$ cat src/rtl/abs_value_scheduler.sv
// abs_value_scheduler
//
// Round-robin front end for one shared absolute_value unit. Two complex-sample
// requesters (A and B) compete for the unit. The grant is combinational, so a
// sample is accepted on the same edge the unit samples its inputs. A small tag
// pipeline tracks the unit's 1-cycle latency, so each result leaves with its
// channel tag and an end-of-frame marker.
//
// Ports:
//   clock, resetN            system clock (rising edge); asynchronous active-low reset
//   enable                   low blocks new grants; in-flight results still drain
//   aValid/aReady/aDataRe/Im channel A valid/ready handshake and signed sample
//   bValid/bReady/bDataRe/Im channel B valid/ready handshake and signed sample
//   absEnable                enable to the shared unit (high on any grant)
//   absDataInRe/Im           granted channel's sample; zero when nothing is granted
//   absDataOut               registered result from the shared unit, 1 cycle later
//   outValid/outChannel      result valid and channel tag (0 = A, 1 = B)
//   outData/outLast          magnitude and last-sample-of-frame flag

module abs_value_scheduler #(
    parameter int unsigned DATA_WIDTH   = 18,
    parameter int unsigned FRAME_LENGTH = 1024
) (
    input  logic                  clock,
    input  logic                  resetN,
    input  logic                  enable,
    input  logic                  aValid,
    output logic                  aReady,
    input  logic [DATA_WIDTH-1:0] aDataRe,
    input  logic [DATA_WIDTH-1:0] aDataIm,
    input  logic                  bValid,
    output logic                  bReady,
    input  logic [DATA_WIDTH-1:0] bDataRe,
    input  logic [DATA_WIDTH-1:0] bDataIm,
    output logic                  absEnable,
    output logic [DATA_WIDTH-1:0] absDataInRe,
    output logic [DATA_WIDTH-1:0] absDataInIm,
    input  logic [DATA_WIDTH-1:0] absDataOut,
    output logic                  outValid,
    output logic                  outChannel,
    output logic [DATA_WIDTH-1:0] outData,
    output logic                  outLast
);

    localparam int unsigned CntW = (FRAME_LENGTH > 1) ? $clog2(FRAME_LENGTH) : 1;
    localparam logic [CntW-1:0] CntLast = CntW'(FRAME_LENGTH - 1);

    logic            grant_a;
    logic            grant_b;
    logic            ptr_q;        // 0: A wins a tie, 1: B wins a tie
    logic [CntW-1:0] cnt_a_q;
    logic [CntW-1:0] cnt_b_q;
    logic            a_last;
    logic            b_last;
    logic            pend_valid_q;
    logic            pend_chan_q;
    logic            pend_last_q;
    logic            out_valid_q;
    logic            out_chan_q;
    logic            out_last_q;
    logic [DATA_WIDTH-1:0] out_data_q;

    // Reset gates the grant so no handshake is seen while resetN is held.
    always_comb begin
        grant_a = 1'b0;
        grant_b = 1'b0;
        if (resetN && enable) begin
            if (aValid && (!bValid || !ptr_q)) begin
                grant_a = 1'b1;
            end else if (bValid) begin
                grant_b = 1'b1;
            end
        end
    end

    assign aReady    = grant_a;
    assign bReady    = grant_b;
    assign absEnable = grant_a | grant_b;

    always_comb begin
        absDataInRe = '0;
        absDataInIm = '0;
        if (grant_a) begin
            absDataInRe = aDataRe;
            absDataInIm = aDataIm;
        end else if (grant_b) begin
            absDataInRe = bDataRe;
            absDataInIm = bDataIm;
        end
    end

    assign a_last = (cnt_a_q == CntLast);
    assign b_last = (cnt_b_q == CntLast);

    always_ff @(posedge clock or negedge resetN) begin
        if (!resetN) begin
            ptr_q        <= 1'b0;
            cnt_a_q      <= '0;
            cnt_b_q      <= '0;
            pend_valid_q <= 1'b0;
            pend_chan_q  <= 1'b0;
            pend_last_q  <= 1'b0;
            out_valid_q  <= 1'b0;
            out_chan_q   <= 1'b0;
            out_last_q   <= 1'b0;
            out_data_q   <= '0;
        end else begin
            if (grant_a) begin
                ptr_q   <= 1'b1;
                cnt_a_q <= a_last ? '0 : cnt_a_q + 1'b1;
            end else if (grant_b) begin
                ptr_q   <= 1'b0;
                cnt_b_q <= b_last ? '0 : cnt_b_q + 1'b1;
            end

            // Tag stage: mirrors the shared unit's internal register.
            pend_valid_q <= grant_a | grant_b;
            pend_chan_q  <= grant_b;
            pend_last_q  <= (grant_a & a_last) | (grant_b & b_last);

            // Output stage: capture the unit's result alongside its tag.
            out_valid_q <= pend_valid_q;
            out_chan_q  <= pend_chan_q;
            out_last_q  <= pend_last_q;
            if (pend_valid_q) begin
                out_data_q <= absDataOut;
            end
        end
    end

    assign outValid   = out_valid_q;
    assign outChannel = out_chan_q;
    assign outData    = out_data_q;
    assign outLast    = out_last_q;

endmodule

$ cat config.mk
export PLATFORM = asap7
export DESIGN_NAME = abs_value_scheduler
export DESIGN_NICKNAME = d
export VERILOG_FILES = /design/src/rtl/abs_value_scheduler.sv
export SDC_FILE = /design/constraint.sdc
export NUM_CORES = 1
export LEC_CHECK = 0
export BUFFER_PORTS_ARGS = -buffer_cell BUFx2_ASAP7_75t_R
export CAP_MARGIN = 20
export CORE_MARGIN = 0.5
export CORE_UTILIZATION = 46
export CORNER = TC
export CTS_CLUSTER_SIZE = 10
export DETAILED_ROUTE_END_ITERATION = 10
export GPL_ROUTABILITY_DRIVEN = 0
export PLACE_DENSITY = 0.82
export SETUP_SLACK_MARGIN = 40.0
export SKIP_LAST_GASP = 1
export SLEW_MARGIN = 0
export SYNTH_ARGS = -nofsm -noshare
export SYNTH_HDL_FRONTEND = slang
export SYNTH_SLANG_ARGS = --single-unit
$ cat constraint.sdc
# times in ps, capacitances in fF
create_clock -name clock -period 350 [get_ports clock]
set_clock_uncertainty 5 [all_clocks]
set_input_delay 35 -clock clock [delete_from_list [all_inputs] [get_ports clock]]
set_output_delay 35 -clock clock [all_outputs]
set_load 1 [all_outputs]
==> results of run 1 <==
==> worst max-delay path, delay by kind of cell (launching register included) <==
kind	cells	cell delay (ps)
buf+inv	4	88
compound gates	2	53
flops	1	73
==> path summary, 6_finish.rpt <==
path	endpoint	cells past startpoint
worst max-delay path	absDataInIm[13]	6
worst min-delay path	outData[9]$_DFFE_PN0P_	3
worst max register to register	cnt_b_q[6]$_DFFE_PN0P_	5
worst min register to register	outChannel$_DFF_PN0_	1
max in group asynchronous	outData[1]$_DFFE_PN0P_	4
min in group asynchronous	cnt_b_q[1]$_DFFE_PN0P_	4
==> power by group through the flow <==
stage               Combinational, mW  Clock (mW)  Sequential, mW
floorplan                       0.136           0           0.247
global placement                0.185           0           0.252
detailed placement              0.188           0           0.254
CTS                             0.193      0.0755           0.249
global route                    0.212      0.0800           0.251
finish                          0.203      0.0741           0.248
==> cells in the mapped netlist, drive strengths merged <==
cell type,count
AOI211,1
TIEHI,1
OR4,8
OR2,2
OAI21,3
AO32,1
OR3,7
AND2,21
DFFASRHQN,45
OA21,2
BUF,12
AO21,20
NOR3,1
AOI21,1
XNOR2,6
NAND3,1
OR5,1
XOR2,10
AO22,36
NOR2,7
AND3,1
INV,27
==> stage by stage <==
stage | setup slack (ps) | instance area [um^2]
after floorplan | 92.0 | 36.0
after global placement | 46.4 | 48.3
after detailed placement | 44.6 | 48.3
after CTS | 45.9 | 50.6
after global routing | 26.6 | 52.5
final | 37.7 | 52.5
==> layer usage <==
metal	track usage [%]	wire length, um
M6	0	0
M5	3.76	36
M4	7.18	143
M7	0	0
M2	20.8	264
M3	21.6	412
==> timing repair <==
action,4_1_cts,5_1_grt
setup endpoints to repair,38,37
hold endpoints to repair,25,2
pin swaps,1,8
resized for setup,3,35
hold buffers,21,2
cloned,0,4
setup buffers,1,9
==> layout make-up <==
type	count	area (um^2)	share of cell area, %
Multi-Input combinational cell	129	14.9	28.3
Clock buffer	7	0.612	1.17
Clock inverter	1	0.0729	0.139
Sequential cell	45	17.1	32.5
Timing Repair inverter	3	0.219	0.416
Inverter	27	1.24	2.36
Tie cell	45	1.97	3.75
Tap cell	62	1.81	3.44
Timing Repair Buffer	191	14.7	28.0
==> flip-flops by register name, indices dropped and copies added, names as in the netlist <==
signal        flops
pend_valid_q      1
outValid          1
outLast           1
outData          18
cnt_b_q          10
ptr_q             1
pend_chan_q       1
cnt_a_q          10
pend_last_q       1
outChannel        1
==> kinds of logic (layout without fill, tap and decap cells) <==
group           count (synthesis)  in the layout  share of synthesized area [%]
compound gates                 64             64                           22.2
simple gates                   49             49                           13.5
flops                          45             45                           50.0
buf+inv                        39            229                           6.59
xor+xnor                       16             16                           7.53
other cells                     1             45                          0.128
==> placed cells by master, fill, tap and decap left out <==
cell type / netlist / routed
AO21x1: 20 / 20
NOR2x1: 7 / 7
XOR2x2: 10 / 10
BUFx2: 8 / 172
BUFx3: 2 / 19
NOR3x1: 1 / 1
INVx1: 26 / 26
DFFASRHQNx1: 45 / 45
AOI211x1: 1 / 1
BUFx8: 0 / 1
INVx2: 1 / 1
INVx4: 0 / 1
AND2x2: 21 / 21
BUFx10: 0 / 1
AO32x1: 1 / 1
AND3x2: 1 / 1
OR4x1: 8 / 8
XNOR2x2: 6 / 6
AO22x2: 10 / 18
OR2x2: 2 / 2
TIEHIx1: 1 / 45
AO22x1: 26 / 18
OR3x1: 7 / 7
OR5x1: 1 / 1
INVx5: 0 / 1
OAI21x1: 3 / 3
AOI21x1: 1 / 1
BUFx6f: 2 / 5
OA21x2: 2 / 2
NAND3x1: 1 / 1
INVx3: 0 / 2
==> out/qor.txt, run 1 <==
share of cells above drive strength 1 -> 58.7%
initial core utilization -> 47.7%
largest net degree at the start of global routing -> 40
WL final -> 857 um
CTS Buf Count -> 5
Die Y -> 9.61 um
worst-path cell chain -> BUFx3, OAI21x1, BUFx6f, INVx2, AO22x1, BUFx2
Core Util, Final -> 73.6%
worst hold path class -> input port to flop
max_cap viols -> 0
Area Growth Syn to Fin -> 54.1%
relative slew slack -> 60.9%
setup TNS -> 0 ps
Fin Hold WS -> 4.42 ps
Req. time, crit path -> 310 ps
reg-to-reg setup timing slack -> 69 ps
routed vias/inst -> 6.01
RR Startpoint -> ptr_q$_DFFE_PN0P_
sequential area share after synthesis -> 50.0%
Crit Path Category -> flop to output pin
Cells after Synth -> 214
P per Cell Area -> 10000 mW/mm^2
Power Total -> 0.525 mW
Clk pwr share -> 14.1%
syn_area_per_cell -> 0.159 um^2
first-pass GRT wire length -> 1240 um
CTS sink cnt -> 45
CP Launch Type -> flop
Mapped Area -> 34.1 um^2
Placed Cells -> 465
Die Span X -> 9.61 um
fillers -> 365
GR Util All Layers -> 10.8%
Internal -> 0.359 mW
fmax -> 3.20 GHz
Pleak -> 40.3 nW
worst stage delay on the critical path -> 73 ps
Comb power frac -> 38.7%
Synth area leaders -> DFFASRHQNx1, AO22x1, AND2x2
worst slew pin tran -> 125 ps
Routed wire per std cell -> 1.68 um
sw frac -> 31.6%
Final Critical Period -> 312 ps
clock latency on the worst-skew pair -> 55 ps
Final Max Slew Viols -> 0
Initial DRT Pass Iterations -> 4
register share of total power -> 47.2%
crit path max fanout -> 5
Synth cell types -> 26
period utilization -> 89.2%
depth of the CTS H-tree -> 2
placed wire-length estimate -> 624 um
total gr overflow -> 0
Switch Pwr -> 0.166 mW
status -> finished clean
unrepaired setup endpoints after global routing -> yes
CP Capture Type -> output pin
die area -> 92.3 um^2
fin nets -> 542
Clock transition at path regs -> 38 ps
Site Rows -> 31
cell taking the most area after synthesis -> DFFASRHQNx1
ANT cells -> 0
CTS max path bufs -> 2
Vias -> 3063
CP max-delay cell -> DFFASRHQNx1
register bit total from synthesis -> 45
area share of the largest cell type after synthesis -> 50.0%
Root Driver -> BUFx2
Finished Layout Cells -> 510
Finish-stage setup viols -> 0
Critical Path AT -> 272 ps
peak supply drop -> 2780 uV
synth warn -> 1
hold violation count in the final report -> 0
Detail Route Antenna Nets -> 0
CTS tree -> built
port buffer count -> 154
Detailed Route Iter0 Violations -> 75
io pins -> 155
drc violations -> 0
core area -> 71.4 um^2
vias in the first global route -> 2870
Worst Setup SP -> ptr_q$_DFFE_PN0P_
start point of the worst min-delay path -> absDataOut[9]
Note: power is estimated with default switching activity, not from simulation.
==> run 2: changes to the inputs <==
--- a/config.mk
+++ b/config.mk
@@ -7,6 +7,7 @@
 export LEC_CHECK = 0
 export BUFFER_PORTS_ARGS = -buffer_cell BUFx2_ASAP7_75t_R
 export CAP_MARGIN = 20
+export CORE_ASPECT_RATIO = 0.6
 export CORE_MARGIN = 0.5
 export CORE_UTILIZATION = 46
 export CORNER = TC
==> run 2 against run 1 <==
Against the previous run: worst hold slack worse by 0.74 ps; final cell count is 5.1% lower; wire length is 5.8% lower; via count is 0.56% lower; combinational power is 3% lower; clock power is 12% higher; sequential share of layout area is 1.1 points higher; global-route usage is 0.33 points lower; clock-buffer cell count is 2 lower; utilization is 2.7 points lower; sequential power hardly changed; largest power group unchanged.
==> out/qor.txt, run 2 (synthesis results as in run 1) <==
port buffer count -> 154 (unchanged)
ANT cells -> 0 (unchanged)
Power Total -> 0.527 mW (was 0.525 mW)
reg-to-reg setup timing slack -> 63 ps (was 69 ps)
area occupied by registers -> 17.1 um^2 (unchanged)
family with the most delay on the worst path -> buffers and inverters (unchanged)
drc violations -> 0 (unchanged)
crit path max fanout -> 40 (was 5)
fillers -> 394 (was 365)
RR Startpoint -> ptr_q$_DFFE_PN0P_ (unchanged)
Finish-stage setup viols -> 0 (unchanged)
largest net degree at the start of global routing -> 46 (was 40)
CP Launch Type -> flop (unchanged)
CTS max path bufs -> 2 (unchanged)
CP max-delay cell -> DFFASRHQNx1 (unchanged)
CP Capture Type -> output pin (unchanged)
placed wire-length estimate -> 619 um (was 624 um)
total gr overflow -> 0 (unchanged)
start point of the worst min-delay path -> absDataOut[12] (was absDataOut[9])
worst slew pin tran -> 146 ps (was 125 ps)
vias in the first global route -> 2924 (was 2870)
unrepaired setup endpoints after global routing -> no (was yes)
Root Driver -> BUFx4 (was BUFx2)
setup TNS -> 0 ps (unchanged)
Worst Hold Endpoint -> outData[12]$_DFFE_PN0P_ (was outData[9]$_DFFE_PN0P_)
R2R depth -> 5 (unchanged)
Detailed Route Iter0 Violations -> 82 (was 75)
hold violation count in the final report -> 0 (unchanged)
P per Cell Area -> 10400 mW/mm^2 (was 10000 mW/mm^2)
relative slew slack -> 54.2% (was 60.9%)
CP Buf/Inv Count -> 3 (was 4)
period utilization -> 87.0% (was 89.2%)
most frequent cells in the layout -> BUFx2, DFFASRHQNx1, TIEHIx1 (unchanged)
CTS sink cnt -> 45 (unchanged)
max_cap viols -> 0 (unchanged)
Pleak -> 37.5 nW (was 40.3 nW)
Multi-input gate area -> 14.7 um^2 (was 14.9 um^2)
io pins -> 155 (unchanged)
fmax -> 3.28 GHz (was 3.20 GHz)
worst-path cell chain -> BUFx3, AOI21x1, BUFx10, AO22x1, BUFx2 (was BUFx3, OAI21x1, BUFx6f, INVx2, AO22x1, BUFx2)
Routed wire per std cell -> 1.67 um (was 1.68 um)
share of cells above drive strength 1 -> 55.7% (was 58.7%)
Final Max Slew Viols -> 0 (unchanged)
fin nets -> 530 (was 542)
clock latency on the worst-skew pair -> 59 ps (was 55 ps)
Clock transition at path regs -> 30 ps (was 38 ps)
depth of the CTS H-tree -> 2 (unchanged)
initial core utilization -> 47.5% (was 47.7%)
Site Rows -> 24 (was 31)
worst stage delay on the critical path -> 76 ps (was 73 ps)
worst flop-to-flop path endpoint -> cnt_b_q[6]$_DFFE_PN0P_ (unchanged)
WL final -> 807 um (was 857 um)
Req. time, crit path -> 310 ps (about the same)
CTS tree -> built (unchanged)
Area Growth Syn to Fin -> 49.1% (was 54.1%)
Detail Route Antenna Nets -> 0 (unchanged)
most common cell after layout, fill and taps aside -> BUFx2 (unchanged)
peak supply drop -> 6560 uV (was 2780 uV)
Initial DRT Pass Iterations -> 4 (unchanged)
Die Span X -> 12.1 um (was 9.61 um)
GR Util All Layers -> 10.5% (was 10.8%)
Crit Path Category -> flop to output pin (unchanged)
hold path cells -> 3 (unchanged)
max reg flops -> 18 (unchanged)
first-pass GRT wire length -> 1250 um (was 1240 um)
Vias -> 3046 (was 3063)
Final Critical Period -> 305 ps (was 312 ps)
die area -> 92.9 um^2 (was 92.3 um^2)
CTS Buf Count -> 5 (unchanged)
Critical Path AT -> 265 ps (was 272 ps)
core area -> 71.7 um^2 (was 71.4 um^2)
Die Y -> 7.67 um (was 9.61 um)
routed vias/inst -> 6.29 (was 6.01)
worst hold path class -> input port to flop (unchanged)
status -> finished clean (unchanged)
-- run 2: cell types whose count changed in the layout (fill, tap and decap cells not counted), sizes merged --
| cell | change |
|---|---|
| BUF | -12 |
-- run 2: worst max-delay path by stage --
stage,start,endpoint,depth (start not counted)
2_1_floorplan,ptr_q$_DFFE_PN0P_,cnt_b_q[6]$_DFFE_PN0P_,5
3_3_place_gp,ptr_q$_DFFE_PN0P_,absDataInRe[14],4
3_5_place_dp,ptr_q$_DFFE_PN0P_,absDataInIm[3],4
4_1_cts,ptr_q$_DFFE_PN0P_,absDataInIm[3],4
5_1_grt,ptr_q$_DFFE_PN0P_,absDataInIm[3],5
6_report,ptr_q$_DFFE_PN0P_,absDataInIm[3],5
-- run 2: cell type report --
| type | instances | area share (%) |
|---|---|---|
| flip-flops and latches | 45 | 33.6 |
| multi-input cells | 129 | 29.0 |
| repair buffers | 181 | 26.7 |
| tie cells | 45 | 3.87 |
| well taps | 48 | 2.75 |
| inverters | 27 | 2.41 |
| clock buffers | 5 | 1.00 |
| clock inverters | 3 | 0.516 |
| repair inverters | 1 | 0.143 |
-- run 2: routing by layer --
metal  wire, um  part of all wire, %  vias up  track usage [%]
M7            0                    0        -                0
M6            0                    0        0                0
M5           97                   12        0             5.39
M4          102                   13      135             3.50
M3          336                   42      268             18.4
M2          270                   33     1513             24.6
M1            -                    -     1130                -
-- run 2: worst min-delay path: stages --
cell    delay [ps]
BUFx2           15
BUFx2           17
AO21x1          19
-- run 2: where the power goes --
group	internal, mW	total (mW)	switching (mW)
sequential	0.207	0.248	0.0404
clock	0.0304	0.0832	0.0528
combinational	0.120	0.196	0.0758
total	0.358	0.527	0.169
-- run 2: timing repair --
action	in CTS	in global routing
setup endpoints to repair	38	37
setup buffers	1	5
cloned	0	1
endpoints found under the hold margin	18	0
resized for setup	2	6
hold buffers	18	0
pin swaps	1	1
-- run 2: stage by stage --
stage	cell area (um^2)	util, %	hold WS [ps]	std cells	worst slack [ps]
after detailed placement	47.9	66.7	42.4	451	45.6
after CTS	50.1	69.8	4.01	478	42.8
final	50.8	70.9	3.68	484	45.4
after floorplan	36.0	-	8.84	258	92.0
after global placement	47.9	66.7	41.9	451	51.6
after global routing	50.8	70.9	2.21	484	39.0
==> run 3: changes to the inputs <==
--- a/config.mk
+++ b/config.mk
@@ -5,16 +5,17 @@
 export SDC_FILE = /design/constraint.sdc
 export NUM_CORES = 1
 export LEC_CHECK = 0
+export ABC_AREA = 1
 export BUFFER_PORTS_ARGS = -buffer_cell BUFx2_ASAP7_75t_R
 export CAP_MARGIN = 20
 export CORE_ASPECT_RATIO = 0.6
 export CORE_MARGIN = 0.5
-export CORE_UTILIZATION = 46
+export CORE_UTILIZATION = 47
 export CORNER = TC
 export CTS_CLUSTER_SIZE = 10
 export DETAILED_ROUTE_END_ITERATION = 10
 export GPL_ROUTABILITY_DRIVEN = 0
-export PLACE_DENSITY = 0.82
+export PLACE_DENSITY = 0.83
 export SETUP_SLACK_MARGIN = 40.0
 export SKIP_LAST_GASP = 1
 export SLEW_MARGIN = 0
==> run 3 against run 2 <==
Against the previous run: worst setup slack improved by 0.085 ps; non-clock buffer count down 6; sequential share of layout area is 0.78 points lower; synthesized cell count increased by 14%; critical path depth shrank 1; design area is 2.4% higher; register-to-register slack better by 40 ps; die area is 3.7% higher; clock power is 2% lower; utilization decreased by 2.5 points; clock-buffer cell count increased by 1; global-route usage grew 0.24 points; critical path type unchanged; critical endpoint is now absDataInRe[6].
==> out/qor.txt, run 3 <==
status -> finished clean (unchanged)
ANT cells -> 0 (unchanged)
largest net degree at the start of global routing -> 46 (unchanged)
postcts setup bufs -> 0 (was 1)
first-pass GRT wire length -> 1320 um (was 1250 um)
clock latency on the worst-skew pair -> 57 ps (was 59 ps)
Final Max Slew Viols -> 0 (unchanged)
Initial DRT Pass Iterations -> 5 (was 4)
CP Launch Type -> flop (unchanged)
Root Driver -> BUFx4 (unchanged)
Detail Route Antenna Nets -> 0 (unchanged)
Comb power frac -> 39.6% (was 37.1%)
count leader, synth -> DFFASRHQNx1 (unchanged)
WL M4 -> 106 um (was 102 um)
WL M3 -> 368 um (was 336 um)
drc violations -> 0 (unchanged)
fmax -> 3.28 GHz (about the same)
total gr overflow -> 0 (unchanged)
setup TNS -> 0 ps (unchanged)
CTS Buf Count -> 5 (unchanged)
max reg flops -> 18 (unchanged)
worst slew pin tran -> 157 ps (was 146 ps)
area share of the largest cell type after synthesis -> 47.0% (was 50.0%)
Internal -> 0.332 mW (was 0.358 mW)
ys flop type -> DFFASRHQNx1 (unchanged)
GR Util All Layers -> 10.7% (was 10.5%)
P per Cell Area -> 10200 mW/mm^2 (was 10400 mW/mm^2)
most frequent cells in the layout -> BUFx2, DFFASRHQNx1, TIEHIx1 (unchanged)
Crit Path Category -> flop to output pin (unchanged)
Die Y -> 7.80 um (was 7.67 um)
Critical Path AT -> 264 ps (was 265 ps)
core area -> 76.2 um^2 (was 71.7 um^2)
placed wire-length estimate -> 647 um (was 619 um)
Clk pwr share -> 15.3% (was 15.8%)
CP Capture Type -> output pin (unchanged)
worst-path cell chain -> AOI21x1, AND2x6, AO32x1, BUFx2 (was BUFx3, AOI21x1, BUFx10, AO22x1, BUFx2)
die area -> 96.3 um^2 (was 92.9 um^2)
Req. time, crit path -> 310 ps (about the same)
Pleak -> 36.7 nW (was 37.5 nW)
Clock transition at path regs -> 26 ps (was 30 ps)
peak supply drop -> 5130 uV (was 6560 uV)
register bit total from synthesis -> 45 (unchanged)
io pins -> 155 (unchanged)
CP max-delay cell -> DFFASRHQNx1 (unchanged)
Site Rows -> 25 (was 24)
WL final -> 851 um (was 807 um)
Die Span X -> 12.3 um (was 12.1 um)
synth warn -> 1 (unchanged)
cell taking the most area after synthesis -> DFFASRHQNx1 (unchanged)
register share of total power -> 45.0% (was 47.1%)
CTS tree -> built (unchanged)
worst stage delay on the critical path -> 69 ps (was 76 ps)
sequential area share after synthesis -> 47.0% (was 50.0%)
Detailed Route Iter0 Violations -> 86 (was 82)
Finish-stage setup viols -> 0 (unchanged)
CTS sink cnt -> 45 (unchanged)
Routed wire per std cell -> 1.68 um (was 1.67 um)
Placed Cells -> 481 (was 451)
fin nets -> 551 (was 530)
unrepaired setup endpoints after global routing -> no (unchanged)
relative slew slack -> 50.9% (was 54.2%)
crit path max fanout -> 41 (was 40)
Synth cell types -> 27 (was 26)
cell area after layout -> 52.0 um^2 (was 50.8 um^2)
Vias -> 3210 (was 3046)
most common cell after layout, fill and taps aside -> BUFx2 (unchanged)
port buffer count -> 154 (unchanged)
Final Critical Period -> 304 ps (was 305 ps)
Finished Layout Cells -> 507 (was 484)
asr flop ratio synth -> 100% (unchanged)
syn_area_per_cell -> 0.148 um^2 (was 0.159 um^2)
worst hold path class -> input port to flop (unchanged)
initial core utilization -> 47.6% (was 47.5%)
CTS max path bufs -> 2 (unchanged)
max_cap viols -> 0 (unchanged)
sw frac -> 37.5% (was 32.1%)
share of cells above drive strength 1 -> 46.0% (was 55.7%)
depth of the CTS H-tree -> 2 (unchanged)
Synth area leaders -> DFFASRHQNx1, AO32x1, NOR2x1 (was DFFASRHQNx1, AO22x1, AND2x2)
Mapped Area -> 36.3 um^2 (was 34.1 um^2)
routed vias/inst -> 6.33 (was 6.29)
hold violation count in the final report -> 0 (unchanged)
Cells after Synth -> 245 (was 214)
Routed M2 length -> 298 um (was 270 um)
most frequent cells after synthesis -> DFFASRHQNx1, INVx1, AO32x1 (was DFFASRHQNx1, AO22x1, INVx1)
Area Growth Syn to Fin -> 43.5% (was 49.1%)
Switch Pwr -> 0.199 mW (was 0.169 mW)
period utilization -> 87.0% (about the same)
vias in the first global route -> 3059 (was 2924)
post-placement cell area -> 49.8 um^2 (was 47.9 um^2)
==> run 3: changes by cell type after synthesis, sizes merged, moves of 4 or more <==
cell	before	now
OAI21	3	7
NAND2	0	13
AOI21	1	9
NOR2	7	31
XNOR2	6	1
INV	27	40
NAND3	1	6
AND2	21	6
AO22	36	0
OR4	8	0
OR3	7	1
AO32	1	36
==> run 3: per-stage QoR <==
step                      utilization, %  power [mW]  hold WS [ps]  setup WS, ps
final                               68.3       0.531          5.49          45.5
after global routing                68.3       0.552          3.47          40.2
after CTS                           68.2       0.532          4.44          42.6
after detailed placement            65.4       0.448          42.3          74.5
after global placement              65.4       0.444          42.6          78.3
after floorplan                        -       0.391          8.84           117
==> run 3: final cells by class <==
type / count / area, um^2
inverter: 40 / 1.81
tap: 50 / 1.46
sequential: 45 / 17.1
clock buffer: 6 / 0.583
timing repair buffer: 175 / 12.9
clock inverter: 2 / 0.175
multi-input combinational: 144 / 16.1
tie: 45 / 1.97
fill: 393 / 24.1
==> run 3: timing repair <==
| item | CTS | global route |
|---|---|---|
| resized for setup | 2 | 3 |
| endpoints found under the hold margin | 18 | 0 |
| hold buffers | 18 | 0 |
| setup endpoints to repair | 36 | 9 |
| gates cloned | 0 | 0 |
==> run 3: kinds of logic after synthesis <==
family / count (synthesis) / synth area share, %
compound gates: 71 / 21.3
buf+inv: 55 / 8.60
flops: 45 / 47.0
simple gates: 63 / 18.5
other cells: 1 / 0.121
xor+xnor: 10 / 4.46
==> run 3: per-layer routing <==
| layer | up-vias | track usage [%] | share of wire [%] |
|---|---|---|---|
| M6 | 0 | 0 | 0 |
| M3 | 279 | 19.9 | 43 |
| M1 | 1208 | - | - |
| M7 | - | 0 | 0 |
| M4 | 134 | 4.04 | 12 |
| M2 | 1589 | 25.3 | 35 |
| M5 | 0 | 3.59 | 9.0 |
==> run 3: power by group through the flow <==
stage               registers [mW]  clock network [mW]  logic, mW
floorplan                    0.238                   0      0.153
global route                 0.242              0.0877      0.222
detailed placement           0.243                   0      0.205
global placement             0.242                   0      0.203
finish                       0.239              0.0815      0.211
CTS                          0.240              0.0834      0.209
==> run 3: worst max-delay path, delay by kind of cell (launching register included) <==
| family | cells | cell delay [ps] |
|---|---|---|
| buffers and inverters | 1 | 23 |
| AND/OR/NAND/NOR | 1 | 40 |
| AO/OA/AOI/OAI | 2 | 69 |
| flip-flops | 1 | 69 |
==> run 3: worst paths after layout <==
path                                             start                      to  slack, ps  cells past startpoint
worst min register to register   pend_last_q$_DFF_PN0_       outLast$_DFF_PN0_         41                      1
worst max register to register  cnt_a_q[0]$_DFFE_PN0P_  cnt_a_q[8]$_DFFE_PN0P_        104                      6
worst max-delay path                 ptr_q$_DFFE_PN0P_          absDataInRe[6]         46                      4
worst min-delay path                     absDataOut[2]  outData[2]$_DFFE_PN0P_          5                      3
max in group asynchronous                       resetN  cnt_b_q[7]$_DFFE_PN0P_        300                      2
min in group asynchronous                       resetN  cnt_a_q[2]$_DFFE_PN0P_         10                      2
